**src/rtl/dmem_access_sequencer.sv**
```systemverilog
// Data-memory access sequencer: turns MEM-stage load/store/fence controls into a
// single-outstanding valid/ready request, stalls the pipeline and extends load data.
module dmem_access_sequencer (
  input  logic        clk,
  input  logic        rst_n,
  input  logic        mem_read,
  input  logic        mem_write,
  input  logic        fence,
  input  logic [2:0]  funct3,
  input  logic [31:0] addr,
  input  logic [31:0] wdata,
  output logic        stall,
  output logic        done,
  output logic [31:0] load_data,
  output logic        misaligned,
  output logic        req_valid,
  input  logic        req_ready,
  output logic        req_we,
  output logic [31:0] req_addr,
  output logic [3:0]  req_be,
  output logic [31:0] req_wdata,
  input  logic        rsp_valid,
  input  logic [31:0] rsp_rdata,
  output logic        fence_req,
  input  logic        fence_ack
);

  // state    | meaning
  // IDLE     | waiting for a memory op or fence from the MEM stage
  // REQ      | request presented, waiting for req_ready
  // WAIT_RSP | read accepted, waiting for rsp_valid
  // FENCE    | fence_req raised, waiting for fence_ack
  // DONE     | one-cycle completion pulse, pipeline released
  typedef enum logic [2:0] {
    S_IDLE,
    S_REQ,
    S_WAIT_RSP,
    S_FENCE,
    S_DONE
  } state_t;

  state_t      state, state_nxt;
  logic [1:0]  off_q;
  logic [2:0]  f3_q;
  logic        mis_q;

  logic        mem_op;
  logic        is_half;
  logic        is_word;
  logic        misalign;
  logic [3:0]  be_calc;
  logic [31:0] wdata_rep;
  logic [31:0] lane;
  logic [31:0] ext_data;

  assign mem_op   = mem_read | mem_write;
  assign is_half  = (funct3[1:0] == 2'b01);
  assign is_word  = funct3[1];
  assign misalign = (is_half & addr[0]) | (is_word & (addr[1:0] != 2'b00));

  always_comb begin
    be_calc   = 4'b1111;
    wdata_rep = wdata;
    case (funct3[1:0])
      2'b00: begin
        be_calc   = 4'b0001 << addr[1:0];
        wdata_rep = {4{wdata[7:0]}};
      end
      2'b01: begin
        be_calc   = 4'b0011 << addr[1:0];
        wdata_rep = {2{wdata[15:0]}};
      end
      default: begin
        be_calc   = 4'b1111;
        wdata_rep = wdata;
      end
    endcase
  end

  // Lane select then extend; word loads are aligned so the shift is zero.
  assign lane = rsp_rdata >> {off_q, 3'b000};

  always_comb begin
    ext_data = lane;
    case (f3_q)
      3'b000:  ext_data = {{24{lane[7]}}, lane[7:0]};
      3'b001:  ext_data = {{16{lane[15]}}, lane[15:0]};
      3'b100:  ext_data = {24'h0, lane[7:0]};
      3'b101:  ext_data = {16'h0, lane[15:0]};
      default: ext_data = lane;
    endcase
  end

  always_comb begin
    state_nxt = state;
    case (state)
      S_IDLE: begin
        if (mem_op)     state_nxt = misalign ? S_DONE : S_REQ;
        else if (fence) state_nxt = S_FENCE;
      end
      S_REQ:      if (req_ready) state_nxt = req_we ? S_DONE : S_WAIT_RSP;
      S_WAIT_RSP: if (rsp_valid) state_nxt = S_DONE;
      S_FENCE:    if (fence_ack) state_nxt = S_DONE;
      S_DONE:     state_nxt = S_IDLE;
      default:    state_nxt = S_IDLE;
    endcase
  end

  always_ff @(posedge clk or negedge rst_n) begin
    if (!rst_n) begin
      state     <= S_IDLE;
      req_we    <= 1'b0;
      req_addr  <= 32'h0;
      req_be    <= 4'h0;
      req_wdata <= 32'h0;
      off_q     <= 2'b00;
      f3_q      <= 3'b000;
      mis_q     <= 1'b0;
      load_data <= 32'h0;
    end else begin
      state <= state_nxt;
      case (state)
        S_IDLE: begin
          if (mem_op) begin
            mis_q <= misalign;
            if (!misalign) begin
              req_we    <= mem_write & ~mem_read;
              req_addr  <= {addr[31:2], 2'b00};
              req_be    <= be_calc;
              req_wdata <= wdata_rep;
              off_q     <= addr[1:0];
              f3_q      <= funct3;
            end
            if (!mem_read || misalign) load_data <= 32'h0;
          end else if (fence) begin
            mis_q     <= 1'b0;
            load_data <= 32'h0;
          end
        end
        S_WAIT_RSP: if (rsp_valid) load_data <= ext_data;
        S_DONE:     mis_q <= 1'b0;
        default: ;
      endcase
    end
  end

  assign req_valid  = (state == S_REQ);
  assign fence_req  = (state == S_FENCE);
  assign done       = (state == S_DONE);
  assign misaligned = done & mis_q;
  assign stall      = ((state != S_IDLE) && (state != S_DONE)) ||
                      ((state == S_IDLE) && (mem_read | mem_write | fence));

endmodule

```
**config.mk**
```make
export PLATFORM = asap7
export DESIGN_NAME = dmem_access_sequencer
export DESIGN_NICKNAME = d
export VERILOG_FILES = /design/src/rtl/dmem_access_sequencer.sv
export SDC_FILE = /design/constraint.sdc
export NUM_CORES = 1
export LEC_CHECK = 0
export BUFFER_PORTS_ARGS = -buffer_cell BUFx2_ASAP7_75t_R
export CORE_ASPECT_RATIO = 2
export CORE_MARGIN = 1
export CORE_UTILIZATION = 48
export CORNER = BC
export DETAILED_ROUTE_END_ITERATION = 6
export PLACE_DENSITY = 0.79
export SYNTH_ARGS = -nofsm -noshare
export SYNTH_HDL_FRONTEND = slang
export SYNTH_SLANG_ARGS = --single-unit
```
**constraint.sdc**
```tcl
# times in ps, capacitances in fF
create_clock -name clk -period 220 [get_ports clk]
set_clock_uncertainty 15 [all_clocks]
set_input_delay 22 -clock clk [delete_from_list [all_inputs] [get_ports clk]]
set_output_delay 22 -clock clk [all_outputs]
set_load 2 [all_outputs]
```
# After elaboration in Yosys (flattened, before gate mapping)
# Cells that the tools add are included.
totals:
  input_bits: 107
  register_bits: 108
op_classes:
  n_shift: 3
  reduce_logical: 16
  n_mux: 19
  bitwise: 9
  n_eq_ne: 14
ops:
  columns: ["cell", "count"]
  rows:
  - ["$mux 32", 4]
  - ["$pmux 32 s2", 2]
  - ["$pmux 32 s4", 1]
  - ["$shr 32x5->32", 1]
  - ["$mux 3", 7]
  - ["$pmux 3 s4", 1]
  - ["$eq 3x3->1 const B", 3]
  - ["$ne 3x3->1 const B", 3]
  - ["$pmux 4 s2", 1]
  - ["$reduce_and 4->1", 2]
  - ["$eq 3x1->1 const B", 2]
  - ["$eq 3x2->1 const B", 2]
  - ["$logic_not 3->1", 2]
  - ["$reduce_bool 2->1", 3]
  - ["$and 1x1->1", 4]
  - ["$ne 2x1->1 const B", 2]
  - ["$shl 1x2->4 const A", 1]
  - ["$shl 2x2->4 const A", 1]
  - ["$or 1x1->1", 3]
  - ["$reduce_and 3->1", 1]
  - ["$reduce_bool 3->1", 1]
  - ["$eq 2x1->1 const B", 1]
  - ["$logic_and 1x1->1", 2]
  - ["$logic_not 2->1", 1]
  - ["7 further kinds", 10]

# Longest topological paths before layout
# Gate-level depths: netlist of run 1.
logic_depth:
  depth_word: 7
  depth_mapped: 8
  mapped_depth_nobuf: 5

# Worst setup path after synthesis of run 1
# OpenSTA, ideal clock, no wires.
synth_path:
  path_kind: "reg-to-reg"
  start: "register off_q[1]"
  end: "register load_data[25]"
  path_stages_with_launch: 7
  path_slack_ps: 5.3
  required_time_ps: 189.5
  t_arrival_ps: 184.2
  path_buffers: 2
  synth_period_minus_slack_ps: 214.7
  cell_sequence: "DFFASRHQNx1 BUFx2 OA211x2 OR5x1 BUFx2 AND3x1 OAI22x1"
synth_between:
  elab_chain_cells: 4
synth_rtl:
  columns: ["item", "line", "source"]
  rows:
  - ["from (decl)", "43", "logic [1:0] off_q;"]
  - ["from (signal assigned)", "131", "off_q <= addr[1:0];"]
  - ["$shr 32x5->32", "81", "assign lane = rsp_rdata >> {off_q, 3'b000};"]
  - ["$pmux 32 s4", "85", "case (f3_q)"]
  - ["$mux 32", "140", "S_WAIT_RSP: if (rsp_valid) load_data <= ext_data;"]
  - ["$pmux 32 s2", "122", "case (state)"]
  - ["to (signal assigned)", "140", null]
  - ["to (decl)", "14", "output logic [31:0] load_data,"]
# Every way passes these cells. The select of a mux whose other input is x is not followed.
# A chain may end at the register's enable or synchronous reset.

# Final worst setup path of run 1
layout_path:
  start: "register state[1]"
  end: "register req_addr[28]"
layout_between:
  elab_chain_cells: 2
layout_rtl:
  columns: ["item", "line", "source"]
  rows:
  - ["from (decl)", "42", "state_t state, state_nxt;"]
  - ["from (signal assigned)", "121", "state <= state_nxt;"]
  - ["$logic_not 3->1", "122", null]
  - ["$reduce_and 3->1 (no source line)", null, null]
  - ["to (signal assigned)", "128", "req_addr <= {addr[31:2], 2'b00};"]
  - ["to (decl)", "19", "output logic [31:0] req_addr,"]
# Every way passes these cells.

==> summary by stage, run 1 <==
Routing
The total length of routed M4 wires is around 240 um. For this run, design rule violations remaining after detail routing come to 0. The routed length on M3 is roughly 1400 um. The final layout contains routed wiring with a total length of about 2400 um.

The via count of the routed design is ~8000. The number of search-and-repair iterations in the first detailed-routing pass is 4. The first-iteration detailed-routing DRC count is ~150. The detail route stage leaves a number of antenna-violating nets equal to 0. Dividing the detail-routed wire length by the instance count gives ~1.9 um. Using the TritonRoute via totals, the vias-per-cell ratio works out to 6.060. The post-route M2 wirelength is about 680 um.

Setup path
The setup path with the least slack is of type reg -> reg. For the worst setup path, the data required time is 241 ps. Of all nets on the critical path, the largest fanout is 34. The endpoint type of the worst setup path is a register. STA classifies the critical path startpoint as a register. The longest individual stage delay on the worst path is between 40 and 50 ps. The signal on the critical path passes through BUFx3, NAND3x1, AO221x2, OR2x2, BUFx6f, AO21x1. The slowest cell on the critical path is DFFASRHQNx1. Data arrives at the worst endpoint at between 200 and 250 ps.

CTS
Clock tree synthesis selected as its root buffer the cell BUFx4. After clock tree synthesis, the clock-pin slew on the worst setup and hold paths is between 20 and 25 ps. The CTS tree is built.

The H-tree generated during clock tree synthesis spans 3 levels. The number of clock buffers added by TritonCTS is 9. CTS saw 108 sinks. In this run the deepest clock path goes through 2 buffers.

Clock latency on the worst-skew pair, taken at its later pin, is about 51 ps.

Placement
The setup slack after placement is around 6.8 ps. Once placement finished, the instance area stood at around 110 um2. The congestion estimate from routability-driven global placement came to about 0.6.

The number of port buffers is 210. The wire-length estimate of the detail-placed layout is between 1500 and 2000 um. Counting tap cells, the placed design contains a total of ~1100 instances.

Min path
In this run the worst hold path is classified as in -> reg.

Synth
The most used flip-flop cell after synthesis is DFFASRHQNx1. The adder-cell share of the synthesized area is 0%. Dividing the synthesized area by the synthesized cell count gives roughly 0.13 um2. Synthesis produced a netlist whose cell count is between 600 and 700.

The complex-gate fraction of the synthesized area is between 20% and 30%. The synthesized netlist devotes 0% of its cell area to XOR and XNOR gates. The synthesized netlist contains 30 unique library cells. The cell area that synthesis handed to floorplanning was roughly 90 um2. The number of synthesized register bits is 108. By area, the combinational part of the netlist is dominated by compound AO/OA/AOI/OAI gates. For this run, the number of Yosys warnings is 1. The fraction of registers with async set or reset after synthesis is 100.0%.

Sequential cells were found to cover a little under half of the synthesized design area. The basic-gate share of the synthesized area counting and, or, nand and nor cells is between 10% and 20%.

Flow run
The number of max-cap violations is 0.

Cells and area
Once layout is done, the placed cells without fillers occupy between 100 and 150 um2. The net count of the finished layout is ~1300. The share of the core filled with cells in the final layout is a little under 70%. The proportion of layout cells with a drive suffix above 1 is about half. The antenna diode count is 0. Compared with the post-synthesis result, the final layout area differs by 42.54%.

The number of standard cells in the layout, taps in and fillers out is approximately 1300.

Global routing
Entering global routing, the biggest net connects between 40 and 50 pins. The total grt overflow is 0. The number of global-route vias before repair came to roughly 7700.

The wire length of the first global-routing pass is around 3800 um. The global routing usage summed across all routing layers is about an eighth.

STA
In this run the tightest slew margin relative to its limit is 71.50%. Setup repair after global routing could not meet its margin everywhere. The accumulated negative setup slack is 0 ps. The number of hold violations in the final report is 0. After layout, the worst path uses about 99% of the clock period. The clock period minus final worst setup slack is 218.1 ps.

Setup slack closes at approximately 1.9 ps. The transition time of the tightest slew-check pin is about 91 ps. The number of pins exceeding their max-slew limit in the final report is 0. For this run, the top clock speed supported by timing is 4585 MHz.

The worst hold-check slack is just under 0.8 ps. Setup violations remaining at the end of the flow were counted as 0.

Outcome
The flow ran to the end, and the final reports show no timing, DRC or antenna violations.

Floorplan
The floorplan has 71 rows. The area inside the core boundary is about 180 um2. The die width is ~12 um.

The die span in y is 21.32 um. The die footprint is between 200 and 250 um2. Pin placement for this block handled 213 I/O pins.

For this configuration, the core starts out at a cell density of roughly 50%.

Pwr
IR analysis of the VDD net gives a maximum drop of between 9000 and 10000 uV. The power per unit of standard cell area is about 33000 nW/um2. The leakage component of the power is 65.79 nW. The sum of internal, switching and leakage power is between 4 and 5 mW.
-- worst max-delay path: cells and delay by family (launching register included) --
kind | cells | cell delay, ps
DFF | 1 | 48
buffers and inverters | 2 | 41
AOI/OAI and AO/OA | 2 | 47
and+or+nand+nor | 2 | 42
-- kinds of logic after synthesis --
group / after synthesis
buffers and inverters: 184
AND/OR/NAND/NOR: 185
AO/OA/AOI/OAI: 205
flip-flops: 108
other: 2
-- power breakdown --
group	internal [mW]	switching (mW)	leakage [nW]
combinational	1.18	1.27	52.2
sequential	1.17	0.203	12.1
clock	0.192	0.244	1.47
total	2.54	1.72	65.8
-- flip-flops by register name, summed over array words and instances, names as in the netlist --
signal     flops
f3_q           3
req_be         4
mis_q          1
req_wdata     32
req_we         1
state          3
load_data     32
req_addr      30
off_q          2
-- repair_timing --
action,4_1_cts,5_1_grt
hold buffers,163,1
resized for setup,1,8
setup endpoints to repair,2,48
endpoints found under the hold margin,143,1
cloned,0,0
setup buffers,2,6
pin swaps,0,1
-- worst paths after layout --
kind / slack [ps] / cells past startpoint / start / to
max: 2 / 6 / state[1] / req_addr[28]
min: 0.8 / 5 / wdata[0] / req_wdata[16]
max reg2reg: 2 / 6 / state[1] / req_addr[28]
min reg2reg: 24 / 1 / load_data[30] / load_data[30]
max in group asynchronous: 150 / 5 / rst_n / req_wdata[29]
min in group asynchronous: 5 / 5 / rst_n / load_data[3]
-- metal layers --
metal | vias to the layer above | track usage (%) | share of wire, %
M1 | 3042 | - | -
M2 | 4204 | 21.43 | 28
M3 | 574 | 28.75 | 57
M4 | 131 | 3.340 | 9.7
M5 | 0 | 4.230 | 5.1
M6 | 0 | 0 | 0
M7 | - | 0 | 0
-- cell usage after synthesis (9+ instances only) --
| cell | count | area share [%] |
|---|---|---|
| INVx1 | 137 | 6.7 |
| AOI21x1 | 18 | 2.3 |
| OR2x2 | 11 | 1.1 |
| AND3x1 | 21 | 2.1 |
| NAND2x1 | 50 | 4.9 |
| DFFASRHQNx1 | 108 | 46 |
| AO21x1 | 81 | 7.9 |
| OA21x2 | 33 | 3.8 |
| AND2x2 | 71 | 6.9 |
| OAI22x1 | 23 | 3.7 |
| NOR2x1 | 17 | 1.7 |
| OA211x2 | 34 | 4.4 |
| AOI22x1 | 9 | 1.5 |
| BUFx2 | 34 | 2.8 |
-- placed cells by master, fill, tap and decap left out, types with 2 or more instances in the layout --
cell type | synthesis | layout
TIEHIx1 | 1 | 108
INVx2 | 0 | 3
AOI22x1 | 9 | 9
AO22x1 | 2 | 2
OR3x1 | 7 | 7
AND4x1 | 2 | 2
BUFx6f | 5 | 12
AND3x1 | 21 | 20
OR5x1 | 2 | 2
NAND2x1 | 50 | 49
AO21x1 | 81 | 81
OAI22x1 | 23 | 23
AO32x1 | 2 | 2
OR2x2 | 11 | 11
NAND2x2 | 1 | 2
INVx1 | 137 | 134
DFFASRHQNx1 | 108 | 108
BUFx8 | 0 | 4
BUFx4 | 0 | 9
AND2x2 | 71 | 71
BUFx3 | 6 | 23
OA211x2 | 34 | 34
TIELOx1 | 1 | 2
OAI21x1 | 2 | 2
OA21x2 | 33 | 33
BUFx2 | 34 | 374
AOI21x1 | 18 | 18
NOR2x1 | 17 | 16
-- final cells by class --
class / instances / area [um2]
Clock buffer: 14 / 1.691
Tap cell: 142 / 4.141
Multi-Input combinational cell: 390 / 38.70
Inverter: 137 / 6.036
Fill cell: 951 / 56.61
Sequential cell: 108 / 40.94
Tie cell: 110 / 4.811
Timing Repair Buffer: 409 / 31.16
Clock inverter: 2 / 0.1750
Note: power is estimated with default switching activity, not from simulation.
==> run 2, diff against run 1 <==
- HOLD_SLACK_MARGIN: unset -> 8.0
==> run 2 against run 1 <==
The flow now finishes with violations (setup timing). Clock power is essentially flat. Final cell count grew 5.3%. Non-clock buffer count grew 70. Sequential share of layout area shrank 1.4 points. Via count grew 5.1%. Maximum frequency shrank 1.3%. First-iteration DRC count grew 5.9%. Die area is the same. Critical path type unchanged. Critical endpoint is now req_addr[29].
==> summary by stage, run 2 (synthesized netlist as in run 1, its figures left out) <==
Routing
The routed layout has between 8000 and 9000 vias. For this run, design rule violations remaining after detail routing come to 0. The first-iteration detailed-routing DRC count is around 160. The per-cell via count in the routed design is slightly above 6. The number of search-and-repair iterations in the first detailed-routing pass is 4. The count of nets left with antenna violations once routing finished came out at 0. Dividing the detail-routed wire length by the instance count gives just under 2 um. Wires add up to between 2000 and 3000 um.

STA
The accumulated negative setup slack is -2.850 ps. The clock period minus final worst setup slack is approximately 220 ps. Setup violations remaining at the end of the flow were counted as 6.

Setup repair after global routing could not meet its margin everywhere. The transition time of the tightest slew-check pin is between 70 and 80 ps. For this run, the top clock speed supported by timing is ~4500 MHz. In the finished design, the share of the clock period the worst path needs comes to 100.4%.

The worst hold-check slack is around 9.5 ps. Headroom to the max-slew limit came out at around three quarters. The number of pins exceeding their max-slew limit in the final report came to 0. The final worst slack is -0.8788 ps. The number of hold violations in the final report is 0.

Placement
The HPWL after detailed placement is roughly 1800 um. The number of placed instances with taps included is ~1100. The setup slack after placement is approximately 7 ps. Once placement finished, the instance area stood at 112.8 um2. The number of port buffers is 210. The final weighted congestion in routability-driven placement is approximately 0.59.

CTS
The number of sinks handled by clock tree synthesis is around 110. Counting the buffers created by CTS gives 9. At the later pin of the worst-skew pair, clock insertion delay measures ~52 ps. The clock passes through at most 2 buffers. The clock edge transition at the registers on the reported setup and hold paths is 24 ps. The CTS root buffer is BUFx4.

The CTS tree is built. The number of H-tree levels is 3.

Pwr
The power per unit of standard cell area is around 33000 nW/um2. The leakage component of the power is roughly 70 nW. The sum of internal, switching and leakage power is approximately 4.3 mW. The maximum ir drop on the vdd rail is 9338 uV.

Floorplan
The die span in y is between 20 and 25 um. Once the floorplan was initialized, standard cells occupied between 40% and 50% of the core. In this run the count of I/O pins placed on the die edge is 213.

The floorplan step defined a core boundary enclosing 184.3 um2. The die footprint is between 200 and 250 um2. The number of core rows is 71. The die width is ~12 um.

Cells and area
The relative area change from synthesis to final layout is 49.12%. The share of the core filled with cells in the final layout is 72.47%. The proportion of layout cells with a drive suffix above 1 is a little over half. The number of standard cells in the layout, taps in and fillers out is roughly 1400. The antenna diode count is 0. Leaving out fill and tap cells, the most frequent cell in the layout is BUFx2. The largest registers in the layout are load_data x32, req_wdata x32, req_addr x30. Once layout is done, the placed cells without fillers occupy approximately 130 um2.

The final net count is between 1000 and 1500. In the layout the commonest cells are BUFx2, INVx1, DFFASRHQNx1, TIEHIx1, AO21x1.

Global routing
Global routing consumed, on the M3 layer, 30.93% of the routing resources. The wire length of the first global-routing pass is between 4000 and 5000 um. The total grt overflow is 0. In the global route stage, M2 resource usage came out at 22.46%. The global routing M4 resource utilization is 3.662%. The number of global-route vias before repair is between 8000 and 9000.

Global routing used between 10% and 20% of the available tracks. In this run the most used layer during global routing was M3. The pin count of the biggest net entering global routing is between 40 and 50.

Setup path
The logic depth of the worst register-to-register path is 7. For the worst setup path, the data arrival time is roughly 240 ps. The category of the worst setup path launch point is a register. The longest individual stage delay on the worst path is about 48 ps. The required time reported for the critical path endpoint is around 240 ps. Of all nets on the critical path, the largest fanout is 33.

The critical path class is reg -> reg. Walking the worst path, the cells encountered are BUFx3, NAND3x1, AO221x2, NOR2x2, BUFx12f, AND2x2, AO21x1. The worst setup path is captured at a register. The slowest cell on the critical path is DFFASRHQNx1.

Outcome
The final reports fail on setup timing. The flow ran to the end, but the final reports show violations.

Min path
The worst hold path was traced through 6 stages. The worst min-delay path class is in -> reg.

Flow run
The tool flagged a number of max-cap violations equal to 0.
## run 2: cell count changes in the layout (fill, tap and decap cells not counted)
cell     before  now
BUFx6f       12   10
OR2x2        11   10
OR2x6         0    1
AND2x4        0    8
BUFx12f       0    2
BUFx2       374  444
AND2x2       71   63
## run 2: power by group
group          internal, mW  switching (mW)
registers              1.17           0.207
clock network         0.192           0.246
logic                  1.23            1.30
total                  2.59            1.75
## run 2: final cells by class
type	instances	area [um2]
multi-input combinational	390	39.25
sequential	108	40.94
inverter	137	6.036
fill	919	50.72
timing repair buffer	479	36.49
tie	110	4.811
clock inverter	2	0.1750
clock buffer	14	1.691
tap	142	4.141
## run 2: critical path: cells and delay by family, from the launching register on
family                 cells  cell delay, ps
AND/OR/NAND/NOR            3              49
buffers and inverters      2              35
AO/OA/AOI/OAI              2              49
flip-flops                 1              48
## run 2: worst paths after layout
path / startpoint / end / slack [ps]
setup reg to reg: state[1] / req_addr[29] / -0.9
hold / removal: rsp_rdata[23] / load_data[15] / 9
hold reg to reg: load_data[30] / load_data[30] / 24
max in group asynchronous: rst_n / req_wdata[17] / 144
setup / recovery: state[1] / req_addr[29] / -0.9
min in group asynchronous: rst_n / load_data[3] / 16
## run 2: repair_timing
action                                  CTS  global route
pin swaps                                 0             7
setup buffers                             2             6
resized for setup                         1            21
hold buffers                            229             5
endpoints found under the setup margin    2            52
hold endpoints to repair                210             5
gates cloned                              0             0
## run 2: metal layers
layer  vias to the layer above  routed length [um]
M7                           -                   0
M6                           0                   0
M5                           0                 155
M4                         153                 258
M3                         612                1534
M2                        4412                 720
M1                        3182                   -
